==> src/rtl/uart_msg_pkg.sv <==
// Shared types and constants for the UART message sequencer.
// Define UART_MSG_CRLF_EN to end every message with CR LF instead of LF.
package uart_msg_pkg;

   localparam logic [2:0] COL_RED   = 3'b100;
   localparam logic [2:0] COL_BLUE  = 3'b001;
   localparam logic [2:0] COL_GREEN = 3'b010;

   localparam logic [7:0] ASCII_LF   = 8'h0A;
   localparam logic [7:0] ASCII_CR   = 8'h0D;
   localparam logic [7:0] ASCII_DASH = 8'h2D;
   localparam logic [7:0] ASCII_HASH = 8'h23;
   localparam logic [7:0] ASCII_EQ   = 8'h3D;
   localparam logic [7:0] ASCII_0    = 8'h30;

`ifdef UART_MSG_CRLF_EN
   localparam logic [4:0] TERM_LEN = 5'd2;
`else
   localparam logic [4:0] TERM_LEN = 5'd1;
`endif

   typedef enum logic [1:0] {
      EVT_RED,
      EVT_BLUE,
      EVT_GREEN,
      EVT_NODE
   } evt_kind_e;

   typedef enum logic [1:0] {
      IDLE,
      LOAD,
      START,
      WAIT
   } state_e;

   typedef struct packed {
      evt_kind_e  kind;
      logic [6:0] val;
   } evt_t;

   function automatic logic [4:0] body_len(evt_t e);
      if (e.kind != EVT_NODE) return 5'd13;
      return (e.val >= 7'd10) ? 5'd7 : 5'd6;
   endfunction

   function automatic logic [4:0] last_idx(evt_t e);
      return body_len(e) + TERM_LEN - 5'd1;
   endfunction

   function automatic logic [7:0] msg_char(evt_t e, logic [4:0] idx);
      logic [4:0] blen;
      logic [6:0] tens;
      logic [6:0] ones;
      logic [7:0] c;
      blen = body_len(e);
      tens = e.val / 7'd10;
      ones = e.val - tens * 7'd10;
      c    = ASCII_LF;
      if (idx >= blen) begin
         if (idx == blen && TERM_LEN == 5'd2) c = ASCII_CR;
      end else if (e.kind == EVT_NODE) begin
         case (idx)
            5'd0:    c = "N";
            5'd1:    c = "O";
            5'd2:    c = "D";
            5'd3:    c = "E";
            5'd4:    c = ASCII_EQ;
            5'd5:    c = ASCII_0 + {1'b0, (e.val >= 7'd10) ? tens : ones};
            default: c = ASCII_0 + {1'b0, ones};
         endcase
      end else begin
         case (idx)
            5'd0:    c = "S";
            5'd1:    c = "L";
            5'd2:    c = "M";
            5'd3:    c = ASCII_DASH;
            5'd4:    c = "F";
            5'd5:    c = "S";
            5'd6:    c = "U";
            5'd7:    c = (e.kind == EVT_RED)  ? "2" :
                         (e.kind == EVT_BLUE) ? "3" : "1";
            5'd8:    c = ASCII_DASH;
            5'd9:    c = (e.kind == EVT_GREEN) ? "A" : "I";
            5'd10:   c = (e.kind == EVT_RED) ? "M" : "S";
            5'd11:   c = ASCII_DASH;
            default: c = ASCII_HASH;
         endcase
      end
      return c;
   endfunction

endpackage

==> src/rtl/uart_msg_seq_if.sv <==
// Byte handshake between the message sequencer and a UART transmitter.
interface uart_msg_seq_if;

   logic       tx_start;
   logic [7:0] msg;
   logic       tx_done;

   modport master (
      output tx_start,
      output msg,
      input  tx_done
   );

   modport slave (
      input  tx_start,
      input  msg,
      output tx_done
   );

endinterface

==> src/rtl/uart_msg_evt_fifo.sv <==
// Event queue: synchronous FIFO with two ordered write ports and one read port.
// Port 0 always takes the first free slot, so a same-cycle pair keeps port 0.
module uart_msg_evt_fifo
   import uart_msg_pkg::*;
#(
   parameter int EVT_DEPTH = 4
) (
   input  logic clk_3125KHz,
   input  logic rst,
   input  logic wr0_en,
   input  evt_t wr0_data,
   input  logic wr1_en,
   input  evt_t wr1_data,
   input  logic rd_en,
   output evt_t rd_data,
   output logic full,
   output logic empty,
   output logic drop
);

   localparam int AW = $clog2(EVT_DEPTH);
   localparam logic [AW:0] DEPTH_C = (AW+1)'(EVT_DEPTH);

   evt_t          mem [EVT_DEPTH];
   logic [AW-1:0] wp;
   logic [AW-1:0] rp;
   logic [AW:0]   cnt;
   logic [AW:0]   room;
   logic          do_rd;
   logic          acc0;
   logic          acc1;

   assign full    = (cnt == DEPTH_C);
   assign empty   = (cnt == '0);
   assign rd_data = mem[rp];

   // A pop in the same cycle frees a slot for an incoming write.
   always_comb begin
      do_rd = rd_en && !empty;
      room  = DEPTH_C - cnt + {{AW{1'b0}}, do_rd};
      acc0  = wr0_en && (room != '0);
      acc1  = wr1_en &&
              (acc0 ? (room > (AW+1)'(1)) : (room != '0));
      drop  = (wr0_en && !acc0) || (wr1_en && !acc1);
   end

   always_ff @(posedge clk_3125KHz) begin
      if (rst) begin
         wp  <= '0;
         rp  <= '0;
         cnt <= '0;
      end else begin
         if (acc0) mem[wp] <= wr0_data;
         if (acc1) mem[acc0 ? wp + AW'(1) : wp] <= wr1_data;
         wp  <= wp + AW'(acc0) + AW'(acc1);
         if (do_rd) rp <= rp + AW'(1);
         cnt <= cnt + (AW+1)'(acc0) + (AW+1)'(acc1)
                - (AW+1)'(do_rd);
      end
   end

endmodule

==> src/rtl/uart_msg_seq.sv <==
// Turns color/node events into ASCII messages sent byte by byte to a UART.
// Terminator is LF, or CR LF when UART_MSG_CRLF_EN is defined.
module uart_msg_seq
   import uart_msg_pkg::*;
#(
   parameter int NODE_W    = 4,
   parameter int EVT_DEPTH = 4
) (
   input  logic              clk_3125KHz,
   input  logic              rst,
   input  logic              color_valid,
   input  logic [2:0]        detected_color,
   input  logic              node_valid,
   input  logic [NODE_W-1:0] node,
   output logic              busy,
   output logic              overflow,
   uart_msg_seq_if.master    tx
);

   state_e     state;
   logic [4:0] idx;
   evt_t       cur;

   logic       col_ok;
   evt_kind_e  col_kind;
   logic [6:0] node_cap;

   logic       col_pend;
   logic       node_pend;
   evt_t       col_evt;
   evt_t       node_evt;

   evt_t       head;
   logic       rd_en;
   logic       full;
   logic       empty;
   logic       drop;

   always_comb begin
      col_ok   = 1'b1;
      col_kind = EVT_RED;
      unique case (1'b1)
         (detected_color == COL_RED):   col_kind = EVT_RED;
         (detected_color == COL_BLUE):  col_kind = EVT_BLUE;
         (detected_color == COL_GREEN): col_kind = EVT_GREEN;
         default:                       col_ok   = 1'b0;
      endcase
   end

   always_comb begin
      node_cap = (32'(node) > 32'd99) ? 7'd99 : 7'(node);
   end

   // Payload is captured at the strobe; the queue write follows a cycle later.
   always_ff @(posedge clk_3125KHz) begin
      if (rst) begin
         col_pend  <= 1'b0;
         node_pend <= 1'b0;
         col_evt   <= '0;
         node_evt  <= '0;
      end else begin
         col_pend  <= color_valid && col_ok;
         node_pend <= node_valid;
         if (color_valid) col_evt  <= '{kind: col_kind, val: 7'd0};
         if (node_valid)  node_evt <= '{kind: EVT_NODE, val: node_cap};
      end
   end

   uart_msg_evt_fifo #(
      .EVT_DEPTH (EVT_DEPTH)
   ) u_fifo (
      .clk_3125KHz (clk_3125KHz),
      .rst         (rst),
      .wr0_en      (col_pend),
      .wr0_data    (col_evt),
      .wr1_en      (node_pend),
      .wr1_data    (node_evt),
      .rd_en       (rd_en),
      .rd_data     (head),
      .full        (full),
      .empty       (empty),
      .drop        (drop)
   );

   assign rd_en = (state == IDLE) && !empty;
   assign busy  = (state != IDLE) || !empty || full;

   always_ff @(posedge clk_3125KHz) begin
      if (rst) begin
         state       <= IDLE;
         idx         <= 5'd0;
         cur         <= '0;
         tx.tx_start <= 1'b0;
         tx.msg      <= 8'h00;
         overflow    <= 1'b0;
      end else begin
         if (drop) overflow <= 1'b1;
         tx.tx_start <= 1'b0;
         unique case (state)
            IDLE: begin
               idx <= 5'd0;
               if (!empty) begin
                  cur   <= head;
                  state <= LOAD;
               end
            end
            LOAD: begin
               tx.msg      <= msg_char(cur, idx);
               tx.tx_start <= 1'b1;
               state       <= START;
            end
            START: state <= WAIT;
            WAIT: begin
               if (tx.tx_done) begin
                  if (idx == last_idx(cur)) begin
                     state <= IDLE;
                  end else begin
                     idx   <= idx + 5'd1;
                     state <= LOAD;
                  end
               end
            end
            default: state <= IDLE;
         endcase
      end
   end

endmodule

==> src/flat_wrapper.sv <==
// flat-port wrapper written by rule: the top's interface ports become plain ports
module uart_msg_seq_flat import uart_msg_pkg::*;
#(
   parameter int NODE_W    = 4,
   parameter int EVT_DEPTH = 4
)
  (clk_3125KHz, rst, color_valid, detected_color, node_valid, node, busy, overflow, tx_tx_start, tx_msg, tx_tx_done);
  uart_msg_seq_if tx_i ();
  input  logic clk_3125KHz;
  input  logic rst;
  input  logic color_valid;
  input  logic [2:0] detected_color;
  input  logic node_valid;
  input  logic [NODE_W-1:0] node;
  output logic busy;
  output logic overflow;
  output wire logic [$bits(tx_i.tx_start)-1:0] tx_tx_start;
  output wire logic [$bits(tx_i.msg)-1:0] tx_msg;
  input wire logic [$bits(tx_i.tx_done)-1:0] tx_tx_done;
  assign tx_tx_start = tx_i.tx_start;
  assign tx_msg = tx_i.msg;
  assign tx_i.tx_done = tx_tx_done;
  uart_msg_seq #(.NODE_W(NODE_W), .EVT_DEPTH(EVT_DEPTH)) u_core (.clk_3125KHz(clk_3125KHz), .rst(rst), .color_valid(color_valid), .detected_color(detected_color), .node_valid(node_valid), .node(node), .busy(busy), .overflow(overflow), .tx(tx_i));
endmodule
==> config.mk <==
export PLATFORM = asap7
export DESIGN_NAME = uart_msg_seq_flat
export DESIGN_NICKNAME = d
export VERILOG_FILES = /design/src/rtl/uart_msg_pkg.sv /design/src/rtl/uart_msg_seq_if.sv /design/src/rtl/uart_msg_evt_fifo.sv /design/src/rtl/uart_msg_seq.sv /design/src/flat_wrapper.sv
export SDC_FILE = /design/constraint.sdc
export NUM_CORES = 1
export LEC_CHECK = 0
export BUFFER_PORTS_ARGS = -buffer_cell BUFx2_ASAP7_75t_R
export CAP_MARGIN = 20
export CORE_UTILIZATION = 45
export CORNER = TC
export DETAILED_ROUTE_END_ITERATION = 7
export GPL_ROUTABILITY_DRIVEN = 1
export GPL_TIMING_DRIVEN = 0
export PLACE_DENSITY = 0.65
export SLEW_MARGIN = 10
export SYNTH_ARGS = -nofsm -noshare
export SYNTH_HDL_FRONTEND = slang
export SYNTH_SLANG_ARGS = --single-unit
==> constraint.sdc <==
# times in ps, capacitances in fF
create_clock -name clk_3125KHz -period 360 [get_ports clk_3125KHz]
set_input_delay 90 -clock clk_3125KHz [delete_from_list [all_inputs] [get_ports clk_3125KHz]]
set_output_delay 90 -clock clk_3125KHz [all_outputs]
set_load 2 [all_outputs]
==> flow_summary_export.csv, run 1 <==
group,metric,value,unit
run_status,status,"completed",
critical_path,crit_top_cell,"XNOR2x2",
timing,max_freq,2850,MHz
timing,slew_violations,0,
logic_synthesis,synth_flop_cell,"DFFHQNx1",
logic_synthesis,ys_ff_latch,62,
drt,drt_wl_total,1030,um
grt,grt.total_usage,0.0767,
critical_path,path_max_fanout,6,
layout,synthToLayoutAreaGrowth,13.1,%
drt,drt_iter0_drc,124,
timing,fin_hold_ws,50.9,ps
drt,dr.pass1.iters,4,
grt,grt_use_m4,0.0199,
placement,gp_congestion,0.522,
grt,first_global_vias,3580,
floorplan,row_count,39,
grt,grt.busiest_layer,"M2",
logic_synthesis,synthesis.area,52.4,um2
logic_synthesis,syn_nets,442,
grt,grt-ovfl-total,0,
cts,cts_sinks,62,
grt,grt_util_m3,0.160,
floorplan,start_util,0.463,
floorplan,num_io_pins,23,
drt,postRouteAntennaNets,0,
critical_path,worstSetupPathType,"register to register",
power_and_ir_drop,leakage,0.0548,uW
logic_synthesis,synth_top_area_cell,"DFFHQNx1",
critical_path,crit_arrival,401,ps
critical_path,slowest_delay,54,ps
cts,path_clk_slew,21,ps
logic_synthesis,yosys.area.top_type_share,0.345,
worst_hold_path,hp-class,"primary input to register",
floorplan,die_w,12.8,um
cts,clock_path_buffers,2,
critical_path,crit_path_end_kind,"register",
drt,via_per_inst,7.06,
drt,vias,3883,
grt,grtUsagem2,0.174,
cts,cts_tree,"done",
power_and_ir_drop,peakVddDrop,5.72,mV
logic_synthesis,ys_seq_area_frac,0.345,
drt,avgRoutedWirePerCell,1.87,um
critical_path,crit_chain,"BUFx6f, AND2x4, XNOR2x1, OA21x2, XNOR2x2, FAx1, OA211x2, AO21x1, XNOR2x2, AND2x2",
floorplan,die_area,164,um2
layout,layout.nets,481,
floorplan,core,113,um2
floorplan,fp.dieH,12.8,um
timing,finalSetupViolCount,0,
flow_run,drv_cap,0,
timing,worst_pin_slew,70.8,ps
timing,clock_skew,4.32,ps
timing,rsz0062_at_grt,"false",
layout,drive_gt1_frac,0.386,
logic_synthesis,postSynthCellCount,428,
layout,final_cell_mix,"61 x INVx1, 61 x DFFHQNx1, 45 x OA211x2",
layout,fin_util,0.524,
timing,finalHoldViolCount,0,
logic_synthesis,syn_area_per_cell,0.122,um2
logic_synthesis,yosysUniqueCellTypes,37,
drt,post-route-drc-count,0,
cts,numCtsBuffers,9,
cts,clk_latency,62,ps
timing,maxSlewHeadroom,0.779,
cts,htreeDepth,3,
layout,diodes,0,
timing,layout_min_cycle_time,350,ps
placement,portBuffers,21,
grt,grt_max_degree,12,
power_and_ir_drop,powerDensity,16000,nW/um2
logic_synthesis,synth_area_leaders,"DFFHQNx1 35%, OA211x2 10%, NAND2x1 5.3%",
critical_path,required,410,ps
grt,grt_pass1_wl,1640,um
critical_path,cp-start-kind,"register",
placement,hpwlAfterDp,773,um
cts,cts_hold_buf,0,
critical_path,cp_slowest_cell,"DFFHQNx1",
logic_synthesis,yosys_warnings,2,
logic_synthesis,async_reset_ff_frac,0,
cts,clockRootBuffer,"BUFx4",
timing,period_share,0.973,
[through the flow]
step                instances  TNS [ps]  total power [uW]  setup WS [ps]  instance area (um2)
global route              550         0               980          0.196                 59.3
detailed placement        527     -20.1               739          -20.1                 56.2
finish                    550         0               949           9.63                 59.3
floorplan                 428         0               687           3.47                 52.4
global placement          527     -21.8               737          -21.8                 56.2
CTS                       544         0               938           2.69                 58.7
[synth_stat cells (2+ instances only)]
| master | n |
|---|---|
| BUFx2 | 21 |
| AO221x2 | 2 |
| AOI211x1 | 4 |
| AOI21x1 | 10 |
| OR4x1 | 2 |
| OR3x1 | 30 |
| INVx1 | 62 |
| AO21x1 | 19 |
| OR4x2 | 2 |
| OAI22x1 | 2 |
| AND3x1 | 15 |
| AO221x1 | 7 |
| OR5x1 | 4 |
| XNOR2x2 | 10 |
| AND4x1 | 9 |
| AND2x2 | 19 |
| BUFx3 | 2 |
| OR2x2 | 2 |
| AO32x1 | 4 |
| OA22x2 | 8 |
| OA21x2 | 16 |
| DFFHQNx1 | 62 |
| NOR2x1 | 24 |
| NAND2x1 | 32 |
| OA211x2 | 45 |
| FAx1 | 2 |
| BUFx6f | 2 |
| XOR2x2 | 2 |
[layer usage]
metal | up-vias | routed length (um) | part of all wire
M1 | 1564 | - | -
M6 | 0 | 0 | 0
M7 | - | 0 | 0
M2 | 2140 | 413 | 0.40
M4 | 26 | 64 | 0.062
M5 | 0 | 18 | 0.018
M3 | 153 | 531 | 0.52
[worst max-delay path, delay by kind of cell, from the launching register on]
family / cells / cell delay [ps]
XOR/XNOR: 3 / 90
buffers and inverters: 1 / 24
adder cells (fa/ha/maj): 1 / 25
flip-flops: 1 / 54
AO/OA/AOI/OAI: 3 / 104
AND/OR/NAND/NOR: 2 / 42
[cell type report]
class,instances,area [um2]
Buffer,25,2.00
Clock buffer,14,2.19
Clock inverter,2,0.175
Fill cell,593,53.9
Inverter,63,2.81
Multi-Input combinational cell,277,29.5
Sequential cell,62,18.1
Tap cell,78,2.27
Tie cell,1,0.0437
Timing Repair Buffer,28,2.14
[worst paths after layout]
| path | start | to | slack (ps) | cells after the start |
|---|---|---|---|---|
| worst min-delay path | color_valid | u_core.col_pend | 51 | 2 |
| worst max-delay path | u_core.state[1] | u_core.u_fifo.cnt[2] | 10 | 10 |
| worst max register to register | u_core.state[1] | u_core.u_fifo.cnt[2] | 10 | 10 |
| worst min register to register | u_core.node_evt[1] | u_core.u_fifo.mem[1][1] | 57 | 1 |
[cells by family after synthesis]
logic type	Yosys count	synth area share
buffers and inverters	88	0.0916
and+or+nand+nor	142	0.247
AOI/OAI and AO/OA	120	0.268
DFF	62	0.345
adders and majority gates	2	0.00780
xor gates and xnor gates	13	0.0401
other	1	0.000835
[what timing repair did]
item / CTS / global route
endpoints found under the setup margin: 1 / 1
setup buffers: 1 / 6
resized for setup: 3 / 1
pin swaps: 2 / 4
[power by group]
group	total [uW]	switching (uW)	internal [uW]
logic	399	191	208
clock network	200	78.1	122
registers	350	41.8	308
total	949	311	638
[sequential cells by signal (all words and copies together) (netlist names)]
name / count
u_core.col_pend: 1
u_core.tx.msg: 7
u_core.tx.tx_start: 1
u_core.u_fifo.rp: 2
u_core.node_evt: 5
u_core.idx: 5
u_core.u_fifo.cnt: 3
u_core.node_pend: 1
u_core.col_evt: 2
u_core.cur: 6
u_core.u_fifo.mem: 24
u_core.u_fifo.wp: 2
u_core.state: 2
u_core.overflow: 1
(Power assumes the default switching activity.)
==> inputs of run 2 (changes only) <==
CAP_MARGIN = not set   (was 20)
CORE_ASPECT_RATIO = 1.2   (was not set)
==> run 2 against run 1 <==
Compared with the run above:
- core utilization shrank 0.38 points
- clock skew shrank 0.72 ps
- non-clock buffer count is the same
- sequential share of layout area grew 0.14 points
- largest cell class unchanged
==> flow_summary_export.csv, run 2 (synthesis results as in run 1) <==
group,metric,value,unit
run_status,status,"completed",
layout,largest_reg_flops,24,
power_and_ir_drop,leakage,0.0540,uW
drt,post-route-drc-count,0,
critical_path,crit_arrival,404,ps
cts,cts_sinks,62,
drt,drt_iter0_drc,88,
placement,placed_area,56.4,um2
layout,final_cell_mix,"61 x INVx1, 61 x DFFHQNx1, 45 x OA211x2",
timing,slew_violations,0,
floorplan,num_io_pins,23,
drt,top_layer,"M5",
layout,design_area,59.0,um2
placement,dp_cells,535,
critical_path,ff2ff_path_depth,11,
timing,finalHoldViolCount,0,
cts,numCtsBuffers,9,
layout,drive_gt1_frac,0.386,
drt,postRouteAntennaNets,0,
critical_path,worstReg2RegStart,"u_core.u_fifo.cnt[1]",
drt,vias,3789,
power_and_ir_drop,peakVddDrop,5.96,mV
grt,grt_pass1_wl,1630,um
floorplan,row_count,43,
critical_path,r2r_slack,7,ps
layout,regArea,18.1,um2
cts,htreeDepth,3,
floorplan,start_util,0.462,
timing,clock_skew,3.59,ps
floorplan,fp.dieH,13.8,um
critical_path,path_max_fanout,8,
drt,avgRoutedWirePerCell,1.80,um
placement,portBuffers,21,
layout,multi_input_area,29.5,um2
grt,grt_max_degree,12,
drt,dr_wl_m3,553,um
layout,fin_cells,558,
cts,clock_path_buffers,2,
drt,m4_length,60,um
power_and_ir_drop,powerDensity,15400,nW/um2
worst_hold_path,min_to,"u_core.col_pend",
floorplan,core,113,um2
worst_hold_path,hold_path.startpoint,"color_valid",
worst_hold_path,hp-class,"primary input to register",
drt,drt_wl_total,1010,um
layout,fillCellCount,630,
critical_path,crit_path_end_kind,"register",
drt,drt-m2-wl,365,um
placement,gp_congestion,0.522,
grt,grt.total_usage,0.0769,
layout,synthToLayoutAreaGrowth,12.6,%
critical_path,cp-start-kind,"register",
drt,dr.pass1.iters,4,
layout,top_register,"u_core.u_fifo.mem",
timing,finalSetupViolCount,0,
flow_run,drv_cap,0,
placement,hpwlAfterDp,777,um
timing,worst_pin_slew,69.8,ps
floorplan,die_area,164,um2
timing,layout_min_cycle_time,353,ps
timing,maxSlewHeadroom,0.782,
grt,first_global_vias,3524,
cts,cts_hold_buf,0,
cts,clk_latency,62,ps
layout,diodes,0,
cts,clockRootBuffer,"BUFx4",
floorplan,die_w,11.8,um
grt,grt-ovfl-total,0,
cts,path_clk_slew,22,ps
critical_path,required,411,ps
layout,top_regs,"u_core.u_fifo.mem x24, u_core.tx.msg x7, u_core.cur x6",
cts,cts_tree,"done",
layout,layout.nets,481,
worst_hold_path,holdPathStages,2,
drt,via_per_inst,6.79,
timing,period_share,0.981,
timing,max_freq,2830,MHz
critical_path,worstSetupPathType,"register to register",
critical_path,regToRegEndpoint,"u_core.u_fifo.cnt[2]",
run 2: changes by cell type in the layout (fill, tap and decap cells not counted), sizes merged:
cell  change
INV       +2
BUF       -2
run 2: layer usage:
metal | GRT usage | vias to the layer above
M4 | 0.0212 | 23
M6 | 0 | 0
M1 | - | 1562
M3 | 0.174 | 168
M7 | 0 | -
M5 | 0.0241 | 0
M2 | 0.151 | 2036
run 2: layout make-up:
type / count / area share
clock inverter: 4 / 0.00544
clock buffer: 12 / 0.0262
inverter: 63 / 0.0477
tap: 86 / 0.0425
buffer: 25 / 0.0339
sequential: 62 / 0.307
timing repair buffer: 28 / 0.0363
tie: 1 / 0.000741
multi-input combinational: 277 / 0.500
run 2: worst max-delay path: stages (launching register included):
cell	delay, ps
DFFHQNx1	50
BUFx2	32
INVx1	20
AND4x1	32
OA21x2	26
NOR2x1	17
INVx2	16
FAx1	29
OA211x2	49
AO21x1	23
XNOR2x2	28
AND2x2	18
run 2: worst max path at each step:
stage / startpoint / to / slack (ps) / depth (start not counted)
final: u_core.u_fifo.cnt[1] / u_core.u_fifo.cnt[2] / 7 / 11
after detailed placement: u_core.u_fifo.cnt[0] / u_core.u_fifo.cnt[2] / -16 / 8
after CTS: u_core.state[1] / u_core.u_fifo.cnt[2] / 0.6 / 11
after floorplan: u_core.state[1] / u_core.u_fifo.cnt[2] / 3 / 10
after global routing: u_core.col_pend / u_core.u_fifo.cnt[2] / -2 / 10
after global placement: u_core.u_fifo.cnt[0] / u_core.u_fifo.cnt[2] / -13 / 8
run 2: where the power goes:
group | leakage (uW) | switching [uW] | internal (uW) | total [uW]
combinational | 0.0376 | 189 | 206 | 395
clock | 0.00235 | 79.4 | 85.2 | 165
sequential | 0.0140 | 40.7 | 308 | 349
run 2: through the flow:
step / util / hold slack (ps) / TNS [ps] / power (uW) / setup WS [ps]
2_1_floorplan: - / 55.3 / 0 / 687 / 3.47
3_3_place_gp: 0.497 / 56.9 / -12.7 / 735 / -12.7
3_5_place_dp: 0.497 / 57.5 / -16.3 / 738 / -16.3
4_1_cts: 0.515 / 49.7 / 0 / 901 / 0.607
5_1_grt: 0.520 / 48.2 / -1.61 / 940 / -1.61
6_report: 0.520 / 51.3 / 0 / 908 / 6.81
run 2: repair_timing:
action / 4_1_cts / 5_1_grt
setup endpoints to repair: 1 / 1
setup buffers: 1 / 6
resized for setup: 3 / 1
pin swaps: 2 / 4
gates cloned: 0 / 0
==> inputs of run 3 (changes only) <==
--- a/config.mk
+++ b/config.mk
@@ -8,10 +8,10 @@
 export BUFFER_PORTS_ARGS = -buffer_cell BUFx2_ASAP7_75t_R
 export CORE_ASPECT_RATIO = 1.2
-export CORE_UTILIZATION = 45
+export CORE_UTILIZATION = 30
 export CORNER = TC
 export DETAILED_ROUTE_END_ITERATION = 7
 export GPL_ROUTABILITY_DRIVEN = 1
 export GPL_TIMING_DRIVEN = 0
-export PLACE_DENSITY = 0.65
+export PLACE_DENSITY = 0.48
 export SLEW_MARGIN = 10
 export SYNTH_ARGS = -nofsm -noshare
--- a/constraint.sdc
+++ b/constraint.sdc
@@ -3,3 +3,3 @@
 set_input_delay 90 -clock clk_3125KHz [delete_from_list [all_inputs] [get_ports clk_3125KHz]]
 set_output_delay 90 -clock clk_3125KHz [all_outputs]
-set_load 2 [all_outputs]
+set_load 10 [all_outputs]
==> run 3 against run 2 <==
Compared with the run above:
- global-route usage is 1.7 points lower
- combinational power is 9.6% higher
- register-to-register slack better by 3 ps
- via count is 1.7% higher
- highest routed layer unchanged
- die area is 41% higher
- core utilization is 17 points lower
- setup slack better by 2.8 ps
- largest power group unchanged
- sequential share of layout area is 0.65 points lower
- first-iteration DRC count is 6.8% lower
==> flow_summary_export.csv, run 3 (synthesis results as in run 1) <==
group,metric,value,unit
power_and_ir_drop,powerDensity,16800,nW/um2
drt,m4_length,60,um
cts,numCtsBuffers,9,
layout,fillCellCount,807,
drt,drt_wl_total,1110,um
floorplan,row_count,53,
drt,via_per_inst,6.69,
power_and_ir_drop,leakage,0.0552,uW
power_and_ir_drop,peakVddDrop,3.83,mV
cts,path_clk_slew,23,ps
timing,finalSetupViolCount,0,
critical_path,critPathTopFamily,"compound AO/OA/AOI/OAI gates",
timing,worst_pin_slew,77.3,ps
timing,finalHoldViolCount,0,
timing,fin_ws,9.57,ps
layout,final_common_cell,"DFFHQNx1",
layout,final_cell_mix,"61 x DFFHQNx1, 60 x INVx1, 45 x OA211x2",
timing,slew_violations,0,
drt,dr_wl_m3,586,um
worst_hold_path,hp-class,"primary input to register",
layout,design_area,60.3,um2
drt,drt_iter0_drc,82,
grt,first_global_vias,3460,
floorplan,die_area,232,um2
timing,maxSlewHeadroom,0.758,
layout,fin_cells,576,
critical_path,cp-start-kind,"register",
layout,top_regs,"u_core.u_fifo.mem x24, u_core.tx.msg x7, u_core.cur x6",
drt,drt-m2-wl,446,um
cts,htreeDepth,3,
critical_path,crit_buf_inv,1,
cts,cts_sinks,62,
cts,clockRootBuffer,"BUFx4",
flow_run,drv_cap,0,
critical_path,crit_arrival,406,ps
floorplan,num_io_pins,23,
critical_path,required,415,ps
placement,placed_area,57.0,um2
drt,dr.pass1.iters,3,
placement,dp_cells,555,
layout,synthToLayoutAreaGrowth,15.1,%
timing,period_share,0.973,
layout,layout.nets,479,
grt,grt.total_usage,0.0601,
critical_path,path_max_fanout,7,
critical_path,cp_slowest_cell,"DFFHQNx1",
critical_path,slowest_delay,55,ps
floorplan,core,172,um2
placement,gp_congestion,0.530,
cts,clock_path_buffers,2,
placement,portBuffers,21,
critical_path,r2r_slack,10,ps
layout,drive_gt1_frac,0.385,
placement,hpwlAfterDp,854,um
power_and_ir_drop,finalPower,1010,uW
run_status,status,"completed",
grt,grt-ovfl-total,0,
grt,grt_max_degree,13,
layout,top_register,"u_core.u_fifo.mem",
grt,grt_pass1_wl,1740,um
timing,max_freq,2850,MHz
timing,clock_skew,4.90,ps
critical_path,crit_chain,"BUFx6f, AND2x4, XNOR2x1, OA21x2, XNOR2x2, FAx1, OA211x2, AO21x1, XNOR2x2, AND2x2",
drt,avgRoutedWirePerCell,1.93,um
timing,rsz0062_at_grt,"false",
cts,cts_tree,"done",
critical_path,worstSetupPathType,"register to register",
layout,largest_reg_flops,24,
drt,postRouteAntennaNets,0,
critical_path,crit_top_cell,"XNOR2x2",
drt,post-route-drc-count,0,
timing,layout_min_cycle_time,350,ps
floorplan,die_w,14.1,um
drt,vias,3852,
floorplan,fp.dieH,16.5,um
floorplan,start_util,0.305,
layout,diodes,0,
placement,dp_slack,-19.2,ps
critical_path,crit_path_end_kind,"register",
cts,clk_latency,64,ps
run 3: cell count changes in the layout (fill, tap and decap cells not counted):
cell / before / now
INVx1: 61 / 60
INVx2: 1 / 2
INVx3: 3 / 1
BUFx2: 43 / 41
BUFx24: 1 / 3
BUFx4f: 1 / 0
BUFx3: 9 / 8
BUFx10: 0 / 1
INVx5: 1 / 2
run 3: area by class of cell:
| class | count | area [um2] | area share |
|---|---|---|---|
| flip-flops and latches | 62 | 18.1 | 0.300 |
| clock inverters | 3 | 0.277 | 0.00460 |
| clock buffers | 13 | 2.43 | 0.0404 |
| repair buffers | 26 | 1.97 | 0.0327 |
| plain buffers | 25 | 2.01 | 0.0334 |
| tie cells | 1 | 0.0437 | 0.000726 |
| well taps | 106 | 3.09 | 0.0513 |
| inverters | 63 | 2.83 | 0.0469 |
| multi-input cells | 277 | 29.5 | 0.490 |
run 3: stage by stage:
step	hold WS, ps	util	TNS, ps
CTS	45.7	0.349	0
floorplan	55.3	-	0
global route	44.0	0.351	0
finish	47.8	0.351	0
detailed placement	57.4	0.332	-19.2
global placement	56.5	0.332	-16.5
run 3: what timing repair did:
item | CTS | global route
setup buffers | 1 | 4
hold buffers | 0 | 0
pin swaps | 2 | 3
endpoints found under the setup margin | 1 | 1
hold endpoints to repair | 0 | 0
gates resized for setup | 4 | 2
run 3: layer usage:
metal  GRT usage  share of wire  vias to the layer above
M1             -              -                     1558
M2         0.127           0.40                     2117
M3         0.130           0.53                      152
M4        0.0185          0.054                       25
M5        0.0151          0.017                        0
M6             0              0                        0
M7             0              0                        -
run 3: final timing paths:
check	start	to	cells after the start
setup reg to reg	u_core.state[1]	u_core.u_fifo.cnt[2]	10
setup / recovery	u_core.state[1]	u_core.u_fifo.cnt[2]	10
hold / removal	color_valid	u_core.col_pend	2
hold reg to reg	u_core.node_evt[1]	u_core.u_fifo.mem[1][1]	1
run 3: power by group:
| group | switching [uW] | leakage, uW | internal, uW | total [uW] |
|---|---|---|---|---|
| logic | 225 | 0.0374 | 208 | 433 |
| registers | 41.6 | 0.0140 | 308 | 350 |
| clock network | 87.5 | 0.00386 | 144 | 231 |
run 3: worst reg2reg max path, stage by stage (launching register included):
cell and delay (ps):
DFFHQNx1 55, BUFx6f 25, AND2x4 24, XNOR2x1 31, OA21x2 33, XNOR2x2 31, FAx1 24, OA211x2 48
AO21x1 24, XNOR2x2 28, AND2x2 19
